The PDK used here is IHP SG13G2 with a modified .lib file: the timing, capacitance and power values were changed, while the .lef, .gds and wire RC files are unchanged. All results below are for the modified .lib, and differ from what the original PDK gives.

**src/rtl/demux_dispatch_ctrl.sv**
```systemverilog
// Round-robin dispatcher in front of a 1-to-8 word demux: accepts one word, picks a channel, strobes it.
// Optional DISPATCH_SKIP_BUSY_EN: scan forward from ptr for the first ready channel instead of waiting on ptr.
module demux_dispatch_ctrl #(
  parameter int DATA_WIDTH = 16,
  parameter int TIMEOUT    = 255
) (
  input  logic                  clk,
  input  logic                  reset,
  input  logic [DATA_WIDTH-1:0] input1,
  input  logic                  in_valid,
  output logic                  in_ready,
  input  logic [7:0]            chan_ready,
  output logic [2:0]            selector,
  output logic [DATA_WIDTH-1:0] output_data,
  output logic [7:0]            out_valid,
  output logic                  drop,
  output logic                  busy
);

  typedef enum logic [1:0] {
    IDLE = 2'd0,
    ARB  = 2'd1,
    SEND = 2'd2
  } state_t;

  localparam bit         TO_EN     = (TIMEOUT != 0);
  localparam logic [7:0] WAIT_LAST = 8'(TIMEOUT - 1);

  state_t                state_q, state_d;
  logic [2:0]            ptr_q, ptr_d;
  logic [2:0]            sel_q, sel_d;
  logic [DATA_WIDTH-1:0] data_q, data_d;
  logic [7:0]            ov_q, ov_d;
  logic                  drop_q, drop_d;
  logic [7:0]            wait_q, wait_d;

  logic [2:0]            tgt_s;
  logic                  tgt_vld_s;

`ifdef DISPATCH_SKIP_BUSY_EN
  logic [2:0]            idx_s;

  // Target selection: first ready channel at or after ptr; descending scan lets the nearest win.
  always_comb begin
    tgt_s     = ptr_q;
    tgt_vld_s = 1'b0;
    idx_s     = ptr_q;
    for (int k = 7; k >= 0; k--) begin
      idx_s     = ptr_q + 3'(k);
      tgt_s     = chan_ready[idx_s] ? idx_s : tgt_s;
      tgt_vld_s = tgt_vld_s | chan_ready[idx_s];
    end
  end
`else
  // Target selection: strict round-robin waits on channel ptr only.
  always_comb begin
    tgt_s     = ptr_q;
    tgt_vld_s = chan_ready[ptr_q];
  end
`endif

  // Next-state and next-output computation for the dispatch sequence.
  always_comb begin
    state_d = state_q;
    ptr_d   = ptr_q;
    sel_d   = sel_q;
    data_d  = data_q;
    ov_d    = 8'h00;
    drop_d  = 1'b0;
    wait_d  = wait_q;
    case (state_q)
      IDLE: begin
        if (in_valid) begin
          data_d  = input1;
          wait_d  = 8'd0;
          state_d = ARB;
        end else begin
          state_d = IDLE;
        end
      end
      ARB: begin
        // A grant in the timeout cycle wins over the drop.
        if (tgt_vld_s) begin
          sel_d   = tgt_s;
          ov_d    = 8'h01 << tgt_s;
          state_d = SEND;
        end else if (TO_EN && (wait_q == WAIT_LAST)) begin
          drop_d  = 1'b1;
          ptr_d   = ptr_q + 3'd1;
          state_d = IDLE;
        end else begin
          wait_d  = wait_q + 8'd1;
          state_d = ARB;
        end
      end
      SEND: begin
        ptr_d   = sel_q + 3'd1;
        state_d = IDLE;
      end
      default: begin
        state_d = IDLE;
      end
    endcase
  end

  // State and output registers with asynchronous reset.
  always_ff @(posedge clk or posedge reset) begin
    if (reset) begin
      state_q <= IDLE;
      ptr_q   <= 3'd0;
      sel_q   <= 3'd0;
      data_q  <= '0;
      ov_q    <= 8'h00;
      drop_q  <= 1'b0;
      wait_q  <= 8'd0;
    end else begin
      state_q <= state_d;
      ptr_q   <= ptr_d;
      sel_q   <= sel_d;
      data_q  <= data_d;
      ov_q    <= ov_d;
      drop_q  <= drop_d;
      wait_q  <= wait_d;
    end
  end

  assign in_ready    = (state_q == IDLE);
  assign busy        = (state_q != IDLE);
  assign selector    = sel_q;
  assign output_data = data_q;
  assign out_valid   = ov_q;
  assign drop        = drop_q;

endmodule

```
**config.mk**
```make
export PLATFORM = ihp-sg13g2
export DESIGN_NAME = demux_dispatch_ctrl
export DESIGN_NICKNAME = d
export VERILOG_FILES = /design/src/rtl/demux_dispatch_ctrl.sv
export SDC_FILE = /design/constraint.sdc
export NUM_CORES = 1
export LEC_CHECK = 0
export ABC_AREA = 0
export BUFFER_PORTS_ARGS = -buffer_cell sg13g2_buf_2
export CAP_MARGIN = 5
export CORE_MARGIN = 35
export CORE_UTILIZATION = 52
export DETAILED_ROUTE_END_ITERATION = 10
export LIB_FILES = /design/modified/sg13g2_stdcell_typ_1p20V_25C.lib
export PLACE_DENSITY_LB_ADDON = 0.3
export SLEW_MARGIN = 10
export SYNTH_ARGS = -nofsm -noshare
export SYNTH_HDL_FRONTEND = slang
export SYNTH_SLANG_ARGS = --single-unit
```
**constraint.sdc**
```tcl
create_clock -name clk -period 1.9 [get_ports clk]
set_clock_uncertainty 0.1 [all_clocks]
set_input_delay 0.38 -clock clk [delete_from_list [all_inputs] [get_ports clk]]
set_output_delay 0.38 -clock clk [all_outputs]
set_load 0.02 [all_outputs]
```
**ihp-sg13g2_excerpts/config.mk**
```make
# Some lines of ihp-sg13g2/config.mk
# A value set with ?= is a default, which the design's own settings replace.
export DONT_USE_CELLS += \
sg13g2_lgcp_1 \
sg13g2_sighold \
sg13g2_slgcp_1 \
sg13g2_dfrbp_2
export MIN_ROUTING_LAYER    ?= Metal2
export MAX_ROUTING_LAYER    ?= Metal5
```
**ihp-sg13g2_excerpts/tech.lef**
```lef
# Some lines of ihp-sg13g2/lef/sg13g2_tech.lef
LAYER Metal1
  TYPE ROUTING ;
  DIRECTION HORIZONTAL ;
  PITCH 0.42 ;
  WIDTH 0.16 ;
END Metal1
LAYER Metal2
  TYPE ROUTING ;
  DIRECTION VERTICAL ;
  PITCH 0.48 ;
  WIDTH 0.20 ;
END Metal2
LAYER Metal3
  TYPE ROUTING ;
  DIRECTION HORIZONTAL ;
  PITCH 0.42 ;
  WIDTH 0.20 ;
END Metal3
LAYER Metal4
  TYPE ROUTING ;
  DIRECTION VERTICAL ;
  PITCH 0.48 ;
  WIDTH 0.20 ;
END Metal4
LAYER Metal5
  TYPE ROUTING ;
  DIRECTION HORIZONTAL ;
  PITCH 0.42 ;
  WIDTH 0.20 ;
END Metal5
# Some lines of ihp-sg13g2/lef/sg13g2_stdcell.lef
SITE CoreSite
  CLASS CORE ;
  SIZE 0.48 BY 3.78 ;
END CoreSite
```
**ihp-sg13g2_excerpts/setRC.tcl**
```tcl
# Some lines of ihp-sg13g2/setRC.tcl
# kohm/um and pF/um, for estimates until the routed wires are extracted.
set_layer_rc -layer Metal2 -resistance 2.53519E-03 -capacitance 1.69121E-04
set_layer_rc -layer Metal3 -resistance 1.54329E-03 -capacitance 1.82832E-04
set_layer_rc -layer Metal4 -resistance 6.31424E-04 -capacitance 1.66454E-04
set_layer_rc -layer Metal5 -resistance 6.84051E-04 -capacitance 8.57431E-05
set_wire_rc -signal -resistance 2.07259E-03 -capacitance 1.73072E-04
set_wire_rc -clock -resistance 2.48603E-03 -capacitance 1.44812E-04
```
**ihp-sg13g2_excerpts/modified/cells.lib**
```liberty
/* Modified .lib (not the original IHP SG13G2 values) */
/* Excerpt of the modified library that the flow read. It holds, for a selection of cell families,
   the type with the most total area after synthesis (run 1). Some cells of the worst setup path
   after layout (run 1) are included. Delay tables are given for some arcs of that path, cut to the
   rows and columns near its slews and loads. Of an arc's conditions, only those that set its delay
   on the path are kept. The other tables are samples, cut to their first index points. Other cells,
   attributes and tables are omitted. */
/* /design/modified/sg13g2_stdcell_typ_1p20V_25C.lib (modified) */
library (sg13g2_stdcell_typ_1p20V_25C) {
  delay_model : table_lookup;
  capacitive_load_unit (1,pf);
  leakage_power_unit : "1pW";
  time_unit : "1ns";
  voltage_unit : "1V";
  input_threshold_pct_fall : 50;
  input_threshold_pct_rise : 50;
  nom_voltage : 1.2;
  output_threshold_pct_fall : 50;
  output_threshold_pct_rise : 50;
  slew_lower_threshold_pct_fall : 20;
  slew_lower_threshold_pct_rise : 20;
  slew_upper_threshold_pct_fall : 80;
  slew_upper_threshold_pct_rise : 80;
  power_lut_template (POWER_7x7ds1) {
    variable_1 : input_transition_time;
    variable_2 : total_output_net_capacitance;
  }
  lu_table_template (TIMING_DELAY_7x7ds1) {
    variable_1 : input_net_transition;
    variable_2 : total_output_net_capacitance;
  }
  power_lut_template (passive_POWER_7x1ds1) {
    variable_1 : input_transition_time;
  }
  cell (sg13g2_a21o_1) {
    area : 12.7008;
    pin (X) {
      direction : "output";
      function : "((A1*A2)+B1)";
      max_capacitance : 0.3;
      timing () {
        related_pin : "A2";
        timing_sense : positive_unate;
        timing_type : combinational;
        when : "!B1";
        cell_fall (TIMING_DELAY_7x7ds1) {
          index_1 ("0.0966, 0.174");
          index_2 ("0.001, 0.0234");
          values ( \
            "0.164755, 0.246177", \
            "0.191941, 0.275084" \
          );
        }
      }
    }
    pin (A1) {
      direction : "input";
      capacitance : 0.00266323;
    }
    pin (A2) {
      direction : "input";
      capacitance : 0.00275119;
    }
    pin (B1) {
      direction : "input";
      capacitance : 0.002579;
    }
  }
  cell (sg13g2_a22oi_1) {
    area : 10.8486;
    cell_leakage_power : 74.9871;
    pin (Y) {
      direction : "output";
      function : "!((A1*A2)+(B1*B2))";
      max_capacitance : 0.3;
    }
    pin (A1) {
      direction : "input";
      capacitance : 0.00304154;
    }
    pin (A2) {
      direction : "input";
      capacitance : 0.00303378;
    }
    pin (B1) {
      direction : "input";
      capacitance : 0.00297711;
    }
    pin (B2) {
      direction : "input";
      capacitance : 0.00295508;
    }
  }
  cell (sg13g2_and4_1) {
    area : 14.5152;
    cell_leakage_power : 82.0309;
    pin (X) {
      direction : "output";
      function : "(A*B*C*D)";
      max_capacitance : 0.3;
      timing () {
        related_pin : "A";
        timing_sense : positive_unate;
        timing_type : combinational;
        cell_rise (TIMING_DELAY_7x7ds1) {
          index_1 ("0.0186, 0.0966, 0.174");
          index_2 ("0.001, 0.0234, 0.039");
          values ( \
            "0.168399, 0.291042, 0.358483", \
            "0.212913, 0.336571, 0.403892", \
            "0.249269, 0.374285, 0.442054" \
          );
        }
      }
    }
    pin (A) {
      direction : "input";
      capacitance : 0.00263044;
    }
    pin (B) {
      direction : "input";
      capacitance : 0.00277033;
    }
    pin (C) {
      direction : "input";
      capacitance : 0.00276522;
    }
    pin (D) {
      direction : "input";
      capacitance : 0.00277406;
    }
  }
  cell (sg13g2_buf_16) {
    area : 45.36;
    cell_leakage_power : 498.74;
    pin (X) {
      direction : "output";
      function : "A";
      max_capacitance : 4.8;
    }
    pin (A) {
      direction : "input";
      capacitance : 0.0163679;
    }
  }
  cell (sg13g2_buf_2) {
    area : 9.072;
    pin (X) {
      direction : "output";
      function : "A";
      max_capacitance : 0.6;
      timing () {
        related_pin : "A";
        timing_sense : positive_unate;
        timing_type : combinational;
        cell_fall (TIMING_DELAY_7x7ds1) {
          index_1 ("0.0186, 0.0966");
          index_2 ("0.001, 0.0468, 0.078");
          values ( \
            "0.0738677, 0.148307, 0.190824", \
            "0.117768, 0.19378, 0.2364" \
          );
        }
      }
    }
    pin (A) {
      direction : "input";
      capacitance : 0.00251449;
    }
  }
  cell (sg13g2_dfrbpq_1) {
    area : 48.9888;
    cell_leakage_power : 245.048;
    pin (Q) {
      direction : "output";
      function : "IQ";
      max_capacitance : 0.3;
    }
    pin (CLK) {
      direction : "input";
      capacitance : 0.00235423;
      internal_power () {
        rise_power (passive_POWER_7x1ds1) {
          index_1 ("0.0186, 0.0966, 0.174");
          values ( \
            "0.00607574, 0.00586328, 0.00587779" \
          );
        }
      }
    }
    pin (D) {
      direction : "input";
      capacitance : 0.00120668;
    }
    pin (RESET_B) {
      direction : "input";
      capacitance : 0.00432366;
    }
    ff (IQ,IQN) {
      clear : "RESET_B'";
      clocked_on : "CLK";
      next_state : "D";
    }
  }
  cell (sg13g2_dfrbpq_2) {
    area : 50.8032;
    pin (Q) {
      direction : "output";
      function : "IQ";
      max_capacitance : 0.6;
      timing () {
        related_pin : "CLK";
        timing_sense : non_unate;
        timing_type : rising_edge;
        cell_rise (TIMING_DELAY_7x7ds1) {
          index_1 ("0.0186, 0.0966, 0.174");
          index_2 ("0.001, 0.0468");
          values ( \
            "0.200975, 0.287094", \
            "0.246034, 0.332142", \
            "0.276858, 0.362947" \
          );
        }
      }
    }
    pin (CLK) {
      direction : "input";
      capacitance : 0.0023622;
    }
    pin (D) {
      direction : "input";
      capacitance : 0.00120979;
    }
    pin (RESET_B) {
      direction : "input";
      capacitance : 0.00436111;
    }
    ff (IQ,IQN) {
      clear : "RESET_B'";
      clocked_on : "CLK";
      next_state : "D";
    }
  }
  cell (sg13g2_inv_1) {
    area : 5.4432;
    cell_leakage_power : 32.7617;
    pin (Y) {
      direction : "output";
      function : "!(A)";
      max_capacitance : 0.3;
      timing () {
        related_pin : "A";
        timing_sense : negative_unate;
        timing_type : combinational;
        cell_rise (TIMING_DELAY_7x7ds1) {
          index_1 ("0.0186, 0.0966, 0.174");
          index_2 ("0.001, 0.0234");
          values ( \
            "0.0193308, 0.0798031", \
            "0.0374434, 0.119736", \
            "0.0464917, 0.151368" \
          );
        }
      }
    }
    pin (A) {
      direction : "input";
      capacitance : 0.00249468;
    }
  }
  cell (sg13g2_mux2_1) {
    area : 18.144;
    cell_leakage_power : 140.413;
    pin (X) {
      direction : "output";
      function : "(!S*A0)+(S*A1)";
      max_capacitance : 0.3;
      timing () {
        related_pin : "S";
        timing_sense : negative_unate;
        timing_type : combinational;
        when : "(A0 * !A1)";
        cell_fall (TIMING_DELAY_7x7ds1) {
          index_1 ("0.0186, 0.0966");
          index_2 ("0.001, 0.0234");
          values ( \
            "0.163556, 0.241527", \
            "0.202951, 0.280836" \
          );
        }
      }
      internal_power () {
        related_pin : "S";
        rise_power (POWER_7x7ds1) {
          index_1 ("0.0186, 0.0966, 0.174");
          index_2 ("0.001, 0.0234, 0.039");
          values ( \
            "0.0061722, 0.00643101, 0.00644971", \
            "0.00611009, 0.00635578, 0.00639549", \
            "0.00608888, 0.00628642, 0.0063283" \
          );
        }
      }
    }
    pin (A0) {
      direction : "input";
      capacitance : 0.00286397;
    }
    pin (A1) {
      direction : "input";
      capacitance : 0.00297115;
    }
    pin (S) {
      direction : "input";
      capacitance : 0.00520182;
    }
  }
  cell (sg13g2_nand2_1) {
    area : 7.2576;
    cell_leakage_power : 30.0609;
    pin (Y) {
      direction : "output";
      function : "!(A*B)";
      max_capacitance : 0.3;
      timing () {
        related_pin : "A";
        timing_sense : negative_unate;
        timing_type : combinational;
        cell_rise (TIMING_DELAY_7x7ds1) {
          index_1 ("0.0186, 0.0966");
          index_2 ("0.001, 0.0234, 0.039");
          values ( \
            "0.0229452, 0.0877289, 0.131397", \
            "0.0441427, 0.130808, 0.176034" \
          );
        }
      }
      internal_power () {
        related_pin : "B";
        rise_power (POWER_7x7ds1) {
          index_1 ("0.0186, 0.0966, 0.174");
          index_2 ("0.001, 0.0234");
          values ( \
            "0.00197569, 0.00212513", \
            "0.00182118, 0.00198725", \
            "0.00193902, 0.00192479" \
          );
        }
      }
    }
    pin (A) {
      direction : "input";
      capacitance : 0.00239532;
    }
    pin (B) {
      direction : "input";
      capacitance : 0.00247184;
    }
  }
  cell (sg13g2_nor2_1) {
    area : 7.2576;
    cell_leakage_power : 58.8757;
    pin (Y) {
      direction : "output";
      function : "!(A+B)";
      max_capacitance : 0.3;
    }
    pin (A) {
      direction : "input";
      capacitance : 0.00370963;
    }
    pin (B) {
      direction : "input";
      capacitance : 0.00356125;
    }
  }
  cell (sg13g2_nor3_2) {
    area : 16.3296;
    pin (Y) {
      direction : "output";
      function : "!(A+B+C)";
      max_capacitance : 0.6;
      timing () {
        related_pin : "A";
        timing_sense : negative_unate;
        timing_type : combinational;
        cell_rise (TIMING_DELAY_7x7ds1) {
          index_1 ("0.0186, 0.0966, 0.174");
          index_2 ("0.001, 0.0468");
          values ( \
            "0.0844827, 0.332161", \
            "0.114817, 0.365264", \
            "0.132828, 0.391566" \
          );
        }
      }
    }
    pin (A) {
      direction : "input";
      capacitance : 0.00702682;
    }
    pin (B) {
      direction : "input";
      capacitance : 0.0070172;
    }
    pin (C) {
      direction : "input";
      capacitance : 0.00679766;
    }
  }
  cell (sg13g2_o21ai_1) {
    area : 9.072;
    cell_leakage_power : 70.9184;
    pin (Y) {
      direction : "output";
      function : "!((A1+A2)*B1)";
      max_capacitance : 0.3;
      timing () {
        related_pin : "A2";
        timing_sense : negative_unate;
        timing_type : combinational;
        cell_fall (TIMING_DELAY_7x7ds1) {
          index_1 ("0.174, 0.3294");
          index_2 ("0.001, 0.0234");
          values ( \
            "0.117423, 0.308337", \
            "0.140871, 0.380966" \
          );
        }
      }
    }
    pin (A1) {
      direction : "input";
      capacitance : 0.00384357;
    }
    pin (A2) {
      direction : "input";
      capacitance : 0.00380828;
    }
    pin (B1) {
      direction : "input";
      capacitance : 0.00365898;
    }
  }
  cell (sg13g2_or2_1) {
    area : 9.072;
    cell_leakage_power : 66.6391;
    pin (X) {
      direction : "output";
      function : "(A+B)";
      max_capacitance : 0.3;
      timing () {
        related_pin : "A";
        timing_sense : positive_unate;
        timing_type : combinational;
        cell_rise (TIMING_DELAY_7x7ds1) {
          index_1 ("0.0186, 0.0966, 0.174");
          index_2 ("0.001, 0.0234, 0.039");
          values ( \
            "0.0501664, 0.108883, 0.147539", \
            "0.0832421, 0.142425, 0.181127", \
            "0.104572, 0.164529, 0.203195" \
          );
        }
      }
    }
    pin (A) {
      direction : "input";
      capacitance : 0.00293781;
    }
    pin (B) {
      direction : "input";
      capacitance : 0.00273357;
    }
  }
  cell (sg13g2_xnor2_1) {
    area : 14.5152;
    cell_leakage_power : 130.494;
    pin (Y) {
      direction : "output";
      function : "!(A^B)";
      max_capacitance : 0.3;
      timing () {
        related_pin : "A";
        timing_sense : non_unate;
        timing_type : combinational;
        cell_rise (TIMING_DELAY_7x7ds1) {
          index_1 ("0.0186, 0.0966, 0.174");
          index_2 ("0.001, 0.0234, 0.039");
          values ( \
            "0.0516763, 0.177094, 0.26253", \
            "0.0778409, 0.207654, 0.293435", \
            "0.0940948, 0.234049, 0.320571" \
          );
        }
      }
    }
    pin (A) {
      direction : "input";
      capacitance : 0.00657749;
    }
    pin (B) {
      direction : "input";
      capacitance : 0.00595332;
    }
  }
}
```
Results with the modified .lib:
# Cells and area after synthesis (run 1), for the excerpt's cell types

Cells by type:

| cell                          | number | area (µm²) |
|---|---|---|
| dfrbpq_1                      | 41     | 2,008.5 |
| mux2_1                        | 22     | 399.2 |
| nand2_1                       | 15     | 108.9 |
| o21ai_1                       | 12     | 108.9 |
| nor2_1                        | 12     | 87.1 |
| xnor2_1                       | 4      | 58.1 |
| buf_16                        | 1      | 45.4 |
| buf_2                         | 4      | 36.3 |
| inv_1                         | 6      | 32.7 |
| nor3_2                        | 2      | 32.7 |
| a22oi_1                       | 2      | 21.7 |
| or2_1                         | 2      | 18.1 |
| and4_1                        | 1      | 14.5 |
| a21o_1                        | 1      | 12.7 |
| types not in the excerpt (16) | 38     | 428.2 |
| total                         | 163    | 3,412.8 |

# Worst setup path after layout (run 1), arc by arc

Loads are pin plus wire capacitance. Wire resistance can move a delay away from a plain table lookup.

Path type: register to register
Clock arrival at the launching flip-flop: 0.2778 ns

Arc by arc:

| cell     | pins   | edges      | wire delay to the input (ns) | slew at the input (ns) | fanout | load (pF) | arc delay (ns) |
|---|---|---|---|---|---|---|---|
| dfrbpq_2 | CLK->Q | rise->rise | 0.0000                       | 0.0516                 | 5      | 0.0301    | 0.2745 |
| mux2_1   | S->X   | rise->fall | 0.0005                       | 0.0865                 | 2      | 0.0118    | 0.2354 |
| mux4_1   | A2->X  | fall->fall | 0.0002                       | 0.0700                 | 4      | 0.0166    | 0.2918 |
| buf_2    | A->X   | fall->fall | 0.0003                       | 0.0962                 | 7      | 0.0447    | 0.1899 |
| nor3_2   | A->Y   | fall->rise | 0.0004                       | 0.0987                 | 4      | 0.0192    | 0.2151 |
| o21ai_1  | A2->Y  | rise->fall | 0.0001                       | 0.2136                 | 1      | 0.0052    | 0.1619 |
| a21o_1   | A2->X  | fall->fall | 0.0001                       | 0.1215                 | 1      | 0.0027    | 0.1798 |

Data arrival time: 1.8278 ns
Data required time: 1.9434 ns
Setup slack: 0.1156 ns

Results with the modified .lib:
==> results of run 1 <==
## final timing paths
kind / endpoint / slack [ns] / depth (start not counted) / from
worst max-delay path: wait_q[4]$_DFFE_PP0P_ / 0.12 / 6 / ptr_q[1]$_DFFE_PP0P_
max in group asynchronous: output_data[8]$_DFFE_PP0P_ / 0.79 / 4 / reset
worst max register to register: wait_q[4]$_DFFE_PP0P_ / 0.12 / 6 / ptr_q[1]$_DFFE_PP0P_
min in group asynchronous: output_data[10]$_DFFE_PP0P_ / 0.31 / 2 / reset
worst min-delay path: output_data[6]$_DFFE_PP0P_ / 0.23 / 2 / input1[6]
worst min register to register: wait_q[7]$_DFFE_PP0P_ / 0.28 / 2 / wait_q[7]$_DFFE_PP0P_
## synthesized netlist by cell type, types with 2 or more instances
library cell | number | share of area
mux2_1 | 22 | 0.12
xor2_1 | 2 | 0.0085
nand4_1 | 2 | 0.0064
nand3_1 | 8 | 0.021
xnor2_1 | 4 | 0.017
inv_1 | 6 | 0.0096
nor2b_1 | 2 | 0.0053
nor2_1 | 12 | 0.026
or2_1 | 2 | 0.0053
nand3b_1 | 2 | 0.0074
a22oi_1 | 2 | 0.0064
buf_4 | 2 | 0.0085
dfrbpq_1 | 41 | 0.59
o21ai_1 | 12 | 0.032
nand2_1 | 15 | 0.032
a21oi_1 | 2 | 0.0053
nor3_1 | 6 | 0.016
nand2b_1 | 5 | 0.013
nor3_2 | 2 | 0.0096
buf_2 | 4 | 0.011
## routing by layer
layer   global-route usage  share of wire
Metal2               0.103           0.50
Metal3              0.0766           0.49
Metal4                   0          0.010
Metal5                   0              0
## layout make-up
type	count	area, sq um	share of cell area
multi-input cells	108	1250	0.308
clock inverters	7	38.1	0.00935
repair buffers	69	604	0.148
clock buffers	9	131	0.0320
flip-flops and latches	41	2010	0.493
inverters	7	39.9	0.00979
## critical path, stage by stage (launching register included)
cell,delay [ns]
dfrbpq_2,0.27
mux2_1,0.24
mux4_1,0.29
buf_2,0.19
nor3_2,0.22
o21ai_1,0.16
a21o_1,0.18
## where the power goes
part	switching (mW)	internal (mW)
Sequential	0.138	0.869
Combinational	0.563	0.350
Clock	0.180	0.148
## cell families (layout without fill, tap and decap cells)
group | count (synthesis) | count (layout) | synth area share
AO/OA/AOI/OAI | 17 | 17 | 0.0473
AND/OR/NAND/NOR | 62 | 62 | 0.166
multiplexers | 23 | 23 | 0.128
flip-flops | 41 | 41 | 0.589
buffers and inverters | 14 | 92 | 0.0441
XOR/XNOR | 6 | 6 | 0.0255
## registers in the layout, indices dropped and copies added, names as in the netlist
register / flops
selector: 3
wait_q: 8
out_valid: 8
ptr_q: 3
state_q: 2
drop: 1
output_data: 16
## stage by stage
stage           util  std cells  instance area, sq um  hold slack [ns]  worst slack [ns]
3_5_place_dp   0.641        225                  3910            0.268           0.00103
2_1_floorplan      -        163                  3410            0.223             0.269
6_report       0.669        241                  4080            0.231             0.116
5_1_grt        0.669        241                  4080            0.206            0.0252
3_3_place_gp   0.641        225                  3910            0.249             0.129
4_1_cts        0.668        241                  4080            0.220            0.0586
## repair_timing
action | 4_1_cts | 5_1_grt
hold buffers | 0 | 0
gates resized for setup | 0 | 1
endpoints found under the setup margin | 0 | 2
==> impl_summary.md, run 1 <==
Clock tree
The CTS H-tree depth is 3. After clock tree synthesis, the clock-pin slew on the worst setup and hold paths is 0.05 ns. Once the clock tree was built, the setup fixing pass inserted 0 buffers. The clock sink total is a little over 40. The CTS tree is done. The clock passes through at most 2 buffers. The clock tree root buffer cell is buf_4. The number of clock buffers inserted by TritonCTS is 9.

For the worst-skew pair, the clock arrives at the later sink with an insertion delay of 0.28 ns.

Job
The number of violations of the max-capacitance limit is 0.

Routing
The DRC violation total after the first TritonRoute iteration is 53. The routed layout has about 1400 vias. The routed length on Metal3 is 3590 um. After detailed routing, the wire length on Metal2 is 3660 um. The final routed DRC violation total is 0.

The average wire per standard cell is 30.4 um. The ratio of routed vias to standard cells is 5.87. The detailed-route wire length is 7330 um. The detail route stage leaves a number of antenna-violating nets equal to 0.

For this run, the detailed router's first-pass iteration total came to 4. The total length of routed Metal4 wires is ~74 um.

Pwr
The static power due to leakage is roughly 91 nW. The power density over the cells is ~550 mW/mm^2. The power after layout is 2.25 mW. The worst IR drop on VDD is 6240 uV.

Synth
The flip-flop cell with the highest count after synthesis is dfrbpq_1. The flop and latch count out of synthesis is 41. The net count after synthesis is 190. After technology mapping, the gate count stands at 163.

The share of the Yosys chip area taken by registers is 0.589. The synthesized netlist contains 30 unique library cells. For this run, the number of Yosys warnings is 1. Averaged over all synthesized cells, the footprint is 20.9 sq um.

The post-synthesis instance area is 0.00341 sq mm.

Timing
For the pin with the worst max-slew slack, the measured transition is about 0.30 ns. The total count of max-transition violations in the final report was 0. Setup violations remaining at the end of the flow were counted as 0.

Of the available clock period, the critical path in the final layout requires 0.939. The normalized max-slew margin is 0.881. The final hold violation count is 0. For the final routed database, the setup TNS stands at 0 ns. The number of max-fanout violations in the final report is 0. Setup repair after global routing left no endpoint under its margin. Static timing analysis puts the maximum clock frequency at about 560 MHz. The time the final worst path needs with I/O delays and setup is 1.78 ns.

Die
The row count is 20. The starting density of the core is 0.560. In this run the vertical extent of the chip is 151 um. The count of inserted tapcells is 0.

Pin placement for this block handled 57 I/O pins. The die area is 0.0228 sq mm. From left edge to right edge, the die measures 151 um.

The area inside the core boundary is 0.00610 sq mm.

Layout
Relative to the synthesized area, the layout overhead comes to 19.5%. The top cell types in the final layout, fill and taps aside, are 57 x buf_2, 40 x dfrbpq_1, 22 x mux2_1. The ratio of cells with drive above 1 in the final layout is 0.295. The filler cell count in the final layout is 291. The antenna diode count is 0. For this run, the post-layout net count is 263. The most common cell after layout, fill and taps aside is buf_2.

Global routing
Across every metal layer, demand over resource in global routing totals 0.0442. The number of antenna violations at the first check in global routing was 0. The number of global-route vias before repair is approximately 1500. The total overflow left after global routing is 0. Entering global routing, the biggest net connects 9 pins. The first-pass GRT wire length is 10700 um.

Min path
The path class of the lowest-slack min-delay path is input pin to register.

Critical path
Data on the critical path arrives at its endpoint at 1.83 ns. STA classifies the critical path endpoint as a register. The critical path required time is 1.94 ns. The kind of launch point of the worst setup path is a register.

The category of the critical setup timing path is register to register. Along the worst path, the maximum fanout reaches 7.

Placed design
During placement, the flow inserted port buffers numbering 56. At the end of routability-driven placement, the weighted congestion stood at 0.600. The half-perimeter wire length after placement is 6060 um.

Outcome
The flow ran to the end, and the final reports show no timing, DRC or antenna violations.
Power figures use the tool's default switching activity.
==> inputs of run 2 (changes only) <==
--- a/config.mk
+++ b/config.mk
@@ -5,14 +5,15 @@
 export SDC_FILE = /design/constraint.sdc
 export NUM_CORES = 1
 export LEC_CHECK = 0
-export ABC_AREA = 0
+export ABC_AREA = 1
 export BUFFER_PORTS_ARGS = -buffer_cell sg13g2_buf_2
 export CAP_MARGIN = 5
 export CORE_MARGIN = 35
-export CORE_UTILIZATION = 52
+export CORE_UTILIZATION = 53
 export DETAILED_ROUTE_END_ITERATION = 10
 export LIB_FILES = /design/modified/sg13g2_stdcell_typ_1p20V_25C.lib
 export PLACE_DENSITY_LB_ADDON = 0.3
+export SETUP_SLACK_MARGIN = 0.3
 export SLEW_MARGIN = 10
 export SYNTH_ARGS = -nofsm -noshare
 export SYNTH_HDL_FRONTEND = slang
Results with the modified .lib:
==> impl_summary.md, run 2 <==
Critical path
STA classifies the critical path startpoint as a register. The critical path required time is 1.93 ns (about the same). The beginning of the worst register-to-register path is state_q[0]$_DFF_PP0_. In this run the worst setup path begins at state_q[0]$_DFF_PP0_. The maximum fanout count along the critical path is 8 (+1). The critical path is of the register to register type. The arrival time at the worst endpoint was 1.47 ns (-0.36 ns). The critical path endpoint category is a register.

Timing
The number of max-fanout violations in the final report was 0 (unchanged). The share of the clock period used by the worst path was 0.758 (-0.181). The accumulated negative setup slack is 0 ns (unchanged).

The fmax is 694 MHz (+24%). The normalized max-slew margin was 0.889 (+0.00860). The total count of max-transition violations in the final report is 0 (unchanged). The transition time at the pin with the least slew margin is 0.278 ns (-0.0216 ns). The final count of negative-setup-slack endpoints is 0 (unchanged). The final hold violation count is 0 (unchanged). Setup repair after global routing left no endpoint under its margin. The time the final worst path needs with I/O delays and setup was 1.44 ns (-0.344 ns).

Clock tree
The CTS H-tree depth is 3 (unchanged). The post-CTS repair timing setup buffer count is 0 (unchanged). The clock sink total came to 41 (unchanged).

The number of buffers on the longest clock path came to 2 (unchanged). TritonCTS built the clock tree. The number of clock buffers inserted by TritonCTS came to 9 (unchanged). The clock transition at the registers of the reported paths is 0.05 ns (about the same). The clock tree root buffer cell is buf_4.

The cts-stage hold buffer count was 0 (unchanged). The source-to-sink clock delay at the later pin of the worst-skew pair is 0.28 ns (about the same). The post-CTS resize count is 0 (unchanged).

Layout
The ratio of cells with drive above 1 in the final layout is 0.242 (-0.0530). Leaving out fill and tap cells, the most frequent cells in the layout are 56 x buf_2, 49 x nand2_1, 47 x inv_1. The number of standard cells in the final layout excluding fillers was 298 (+24%). The most common cell after layout, fill and taps aside is buf_2. The final layout net count is 320 (+22%). The antenna diode count is 0 (unchanged). The number of flip-flops in the largest register is 16 (unchanged). The area added between synthesis and finish is 19.8%.

Global routing
The first-pass GRT wire length came to 10700 um (+0.53%). The number of global-route vias before repair is 1580 (+6.2%). The largest net degree at the start of global routing is 9 (unchanged). The global-route usage over all layers was 0.0420 (-0.00215). The number of antenna violations at the first check in global routing is 0 (unchanged). The total congestion overflow is 0 (unchanged).

Synth
The flop and latch count out of synthesis is 41 (unchanged). The flip-flop cell with the highest count after synthesis is dfrbpq_1. The cell taking the most area after synthesis is dfrbpq_1. The leading cell type by number of instances after synthesis is nand2_1. Sorting the synthesized cells by area gives the leading types as dfrbpq_1 56%, nand2_1 10%, mux2_1 8.7%, nand3_1 8.7%, inv_1 6.1%.

The net count after synthesis came to 241 (+27%). The sequential-to-total area share from yosys stat is 0.564 (-0.0249). The mean instance size in the synthesized netlist is 16.7 sq um (-20%). The commonest cells after synthesis are 49 x nand2_1, 41 x dfrbpq_1, 40 x inv_1. The count of unique library cells instantiated by Yosys is 17 (-43%).

The synthesized instance count is 214 (+31%). The total of warnings raised by yosys is 1 (unchanged). The top cell type's share of synthesized area is 0.564 (-0.0249).

The post-synthesis instance area is 0.00356 sq mm (+4.4%).

Placed design
The number of port buffers is 56 (unchanged). The half-perimeter wire length after placement is 5780 um (-4.7%). The routability-driven placement congestion ratio is 0.548 (-8.8%). The number of placed instances with taps included is 282 (+25%).

Min path
The path class of the lowest-slack min-delay path is input pin to register. The hold path startpoint is input1[14].

Routing
The final routed DRC violation total came to 0 (unchanged). The number of nets with antenna violations after routing came to 0 (unchanged). The detailed-route wire length is 7070 um (-3.5%). The length of the first detailed-routing pass in iterations is 4 (unchanged). The via count is 1520 (+7.5%). The average wire per standard cell came to 23.7 um (-22%). The DRC violation total after the first TritonRoute iteration is 97 (+83%). The ratio of routed vias to standard cells was 5.10 (-13%).

Die
The starting density of the core is 0.578 (+0.0178). The die outline height is 152 um (+0.65%). The area inside the core boundary is 0.00617 sq mm (+1.2%). The die area is 0.0231 sq mm (+1.3%). The horizontal die dimension is 152 um (+0.65%).

The count of inserted tapcells is 0 (unchanged). The number of I/O pins was 57 (unchanged). The row count is 20 (unchanged).

Pwr
The power density over the cells came to 495 mW/mm^2 (-10%). The static power due to leakage is 81.8 nW (-10%). The worst IR drop on VDD came to 4580 uV (-27%).

Outcome
The run finished with clean final reports.

Job
The number of violations of the max-capacitance limit is 0 (unchanged).
-- run 2: critical path, stage by stage (launching register included) --
cell      delay (ns)
dfrbpq_1        0.25
nor2_1          0.13
nand2_1         0.28
buf_1           0.31
mux2_1          0.23
-- run 2: logic make-up (layout without fill, tap and decap cells) --
| group | Yosys count | count (layout) | synth area share |
|---|---|---|---|
| xor gates and xnor gates | 2 | 2 | 0.00815 |
| muxes | 17 | 17 | 0.0866 |
| buffers and inverters | 49 | 133 | 0.0957 |
| DFF | 41 | 41 | 0.564 |
| AOI/OAI and AO/OA | 5 | 5 | 0.0127 |
| and+or+nand+nor | 100 | 100 | 0.233 |
-- run 2: report_power, final --
| part | internal [mW] | switching (mW) |
|---|---|---|
| clock | 0.148 | 0.177 |
| combinational | 0.313 | 0.517 |
| sequential | 0.851 | 0.108 |
| total | 1.31 | 0.803 |
-- run 2: cell type report --
| class | instances | area [sq um] |
|---|---|---|
| Clock buffer | 9 | 131 |
| Sequential cell | 41 | 2010 |
| Timing Repair Buffer | 75 | 646 |
| Multi-Input combinational cell | 124 | 1210 |
| Clock inverter | 7 | 38.1 |
| Fill cell | 308 | 1900 |
| Inverter | 42 | 232 |
-- run 2: routing by layer --
metal	GRT usage	part of all wire	vias up	wire, um
Metal3	0.0705	0.47	10	3330
Metal5	0	0	-	0
Metal1	-	-	867	-
Metal4	0.00280	0.021	0	149
Metal2	0.0977	0.51	643	3590
-- run 2: through the flow --
stage          setup WS (ns)  instance area, sq um  hold slack, ns   util  total power [mW]
6_report               0.460                  4270           0.228  0.692              2.12
5_1_grt                0.329                  4270           0.203  0.692              2.28
4_1_cts                0.434                  4270           0.217  0.692              2.15
3_5_place_dp           0.431                  4100           0.235  0.665              1.81
3_3_place_gp           0.460                  4100           0.228  0.665              1.80
2_1_floorplan          0.584                  3560           0.218      -              1.51
-- run 2: worst paths after layout --
path                            depth (start not counted)                          end  slack [ns]
worst max-delay path                                    4   output_data[8]$_DFFE_PP0P_        0.46
worst min-delay path                                    2  output_data[14]$_DFFE_PP0P_        0.23
worst max register to register                          4   output_data[8]$_DFFE_PP0P_        0.46
worst min register to register                          2      selector[1]$_DFFE_PP0P_        0.25
max in group asynchronous                               3   output_data[4]$_DFFE_PP0P_        1.02
min in group asynchronous                               2   output_data[6]$_DFFE_PP0P_        0.34
==> inputs of run 3 (changes only) <==
==> constraint.sdc (replaced) <==
create_clock -name clk -period 1.4 [get_ports clk]
set_clock_uncertainty 0.1 [all_clocks]
set_input_delay 0.28 -clock clk [delete_from_list [all_inputs] [get_ports clk]]
set_output_delay 0.28 -clock clk [all_outputs]
set_load 0.02 [all_outputs]
Results with the modified .lib:
==> impl_summary.md, run 3 (synthesis gave the netlist of run 2 again) <==
Timing
The transition time at the pin with the least slew margin came to 0.246 ns (-0.0319 ns). The total count of max-transition violations in the final report is 0 (unchanged). The final count of negative-setup-slack endpoints is 0 (unchanged). The worst hold-check slack is 0.138 ns (-0.0903 ns). The fmax is 798 MHz (+15%). The normalized max-slew margin is 0.902 (+0.0127). The final hold violation count is 0 (unchanged). The number of max-fanout violations in the final report is 0 (unchanged). The time the final worst path needs with I/O delays and setup came to 1.25 ns (-0.188 ns). The share of the clock period used by the worst path is 0.895 (+0.137). Setup repair after global routing could not meet its margin everywhere. The accumulated negative setup slack was 0 ns (unchanged).

Layout
The sequential standard cell area is 0.00202 sq mm (+0.63%). The ratio of cells with drive above 1 in the final layout is 0.332 (+0.0907). The design area was 0.00454 sq mm (+6.4%). The final layout net count is 335 (+4.7%). The area of combinational cells with multiple inputs is 0.00126 sq mm (+3.6%). The number of standard cells in the final layout excluding fillers is 313 (+5.0%).

The number of flip-flops in the largest register came to 16 (unchanged). The antenna diode count is 0 (unchanged). The fraction of the core area covered by cells at the end of the flow was 0.736 (+0.0441). The area added between synthesis and finish is 27.4%. The filler cell count in the final layout was 263 (-15%). The most common cell after layout, fill and taps aside is buf_2. Leaving out fill and tap cells, the most frequent cells in the layout are 57 x buf_2, 42 x inv_1, 39 x nand2_1.

Critical path
The critical path required time is 1.44 ns (-0.49 ns). The largest stage delay on the critical path is 0.26 ns (-0.05 ns). The category of the critical setup timing path is register to register.

The cell at the slowest stage of the critical path is dfrbpq_2. The worst path buffer plus inverter count is 3 (+2). The reg2reg setup slack came to 0.15 ns (-0.31 ns). The arrival time at the worst endpoint was 1.29 ns (-0.18 ns).

The worst setup path is launched from a register. The cell type group with the largest total delay on the critical path is simple AND/OR/NAND/NOR gates. The critical path goes through buf_2 -> nand3_1 -> nand2_2 -> inv_2 -> nand2_2 -> nand2_2 -> nand4_1 -> buf_2 -> nand3_1 -> nand2_1. STA classifies the critical path endpoint as a register. The beginning of the worst register-to-register path is ptr_q[0]$_DFFE_PP0P_. The critical path starts at ptr_q[0]$_DFFE_PP0P_. The maximum fanout count along the critical path is 8 (unchanged). Counting stages on the worst path, the most repeated cell is nand2_2.

Job
The number of violations of the max-capacitance limit came to 0 (unchanged).

Placed design
The routability-driven placement congestion ratio is 0.546 (-0.26%). The number of placed instances with taps included is 281 (-0.35%). The half-perimeter wire length after placement is 5790 um (about the same). The number of port buffers was 56 (unchanged). The post-placement cell area is 0.00411 sq mm (+0.22%).

Clock tree
The source-to-sink clock delay at the later pin of the worst-skew pair is 0.27 ns (about the same). The CTS tree is done. The clock tree root buffer cell is buf_4.

The clock sink total is 41 (unchanged). The CTS H-tree depth is 3 (unchanged). The number of clock buffers inserted by TritonCTS is 9 (unchanged). The clock transition at the registers of the reported paths is 0.05 ns (about the same).

The cts-stage hold buffer count is 0 (unchanged). The number of buffers on the longest clock path is 2 (unchanged).

Die
The row count is 20 (unchanged). The horizontal die dimension is 152 um (unchanged). The area inside the core boundary is 0.00617 sq mm (unchanged).

The number of I/O pins is 57 (unchanged). The count of inserted tapcells is 0 (unchanged). The die area is 0.0231 sq mm (unchanged).

The starting density of the core is 0.578 (unchanged). The die outline height was 152 um (unchanged).

Global routing
The number of antenna violations at the first check in global routing is 0 (unchanged). The global-route usage over all layers is 0.0423 (+0.000332). The first-pass GRT wire length is 10700 um (-0.47%). The total congestion overflow is 0 (unchanged). The largest net degree at the start of global routing is 9 (unchanged). The number of global-route vias before repair is 1555 (-1.6%).

Routing
The via count is 1589 (+4.5%). The DRC violation total after the first TritonRoute iteration is 65 (-33%). The detailed-route wire length was 7290 um (+3.2%).

The final routed DRC violation total is 0 (unchanged). The average wire per standard cell is 23.3 um (-1.8%). The ratio of routed vias to standard cells is 5.08 (-0.47%). The length of the first detailed-routing pass in iterations is 4 (unchanged).

The number of nets with antenna violations after routing is 0 (unchanged).

Outcome
The flow ran to the end, and the final reports show no timing, DRC or antenna violations.

Pwr
The static power due to leakage came to 76.6 nW (-6.4%). The worst IR drop on VDD is 3740 uV (-18%). The power density over the cells is 674 mW/mm^2 (+36%).

Min path
In this run the most critical hold path is launched from input1[7]. The path class of the lowest-slack min-delay path is input pin to register.
## run 3: changes by cell type in the layout (fill, tap and decap cells not counted)
cell      change
buf_1         +7
buf_2         +1
buf_4         +2
buf_8         +5
dfrbpq_1      -7
dfrbpq_2      +7
inv_1         -5
inv_2         +5
nand2_1      -10
nand2_2      +10
nor2_1        -2
nor2_2        +2
## run 3: worst reg2reg max path: cells and delay by family (launching register included)
| family | cells | stage delay [ns] |
|---|---|---|
| simple gates | 7 | 0.43 |
| buf+inv | 3 | 0.33 |
| flops | 1 | 0.26 |
## run 3: routing by layer
metal	wire, um	part of all wire	GRT usage	up-vias
Metal5	0	0	0	-
Metal4	86	0.012	0	0
Metal3	3280	0.45	0.0696	18
Metal2	3920	0.54	0.103	672
Metal1	-	-	-	899
## run 3: layout make-up
| class | instances | share of cell area |
|---|---|---|
| clock buffers | 9 | 0.0288 |
| clock inverters | 7 | 0.00839 |
| inverters | 42 | 0.0531 |
| multi-input cells | 124 | 0.277 |
| flip-flops and latches | 41 | 0.445 |
| repair buffers | 90 | 0.188 |
## run 3: where the power goes
part	switching (mW)	total (mW)	internal [mW]
Sequential	0.142	1.30	1.16
Combinational	0.755	1.31	0.555
Clock	0.244	0.445	0.202
Total	1.14	3.06	1.92
## run 3: path summary, 6_finish.rpt
| check | endpoint | cells after the start |
|---|---|---|
| max | wait_q[2]$_DFFE_PP0P_ | 10 |
| min | output_data[7]$_DFFE_PP0P_ | 2 |
| min reg2reg | wait_q[3]$_DFFE_PP0P_ | 2 |
| max reg2reg | wait_q[2]$_DFFE_PP0P_ | 10 |
| min in group asynchronous | output_data[6]$_DFFE_PP0P_ | 2 |
| max in group asynchronous | selector[0]$_DFFE_PP0P_ | 3 |
## run 3: per-stage QoR
step	setup WS [ns]	total power, mW
2_1_floorplan	0.294	2.08
3_3_place_gp	0.117	2.44
3_5_place_dp	0.116	2.47
4_1_cts	0.155	3.02
5_1_grt	0.0566	3.28
6_report	0.147	3.06
## run 3: repair_timing
action | CTS | global route
endpoints found under the setup margin | 42 | 38
setup buffers | 12 | 4
resized for setup | 18 | 14
pin swaps | 14 | 5
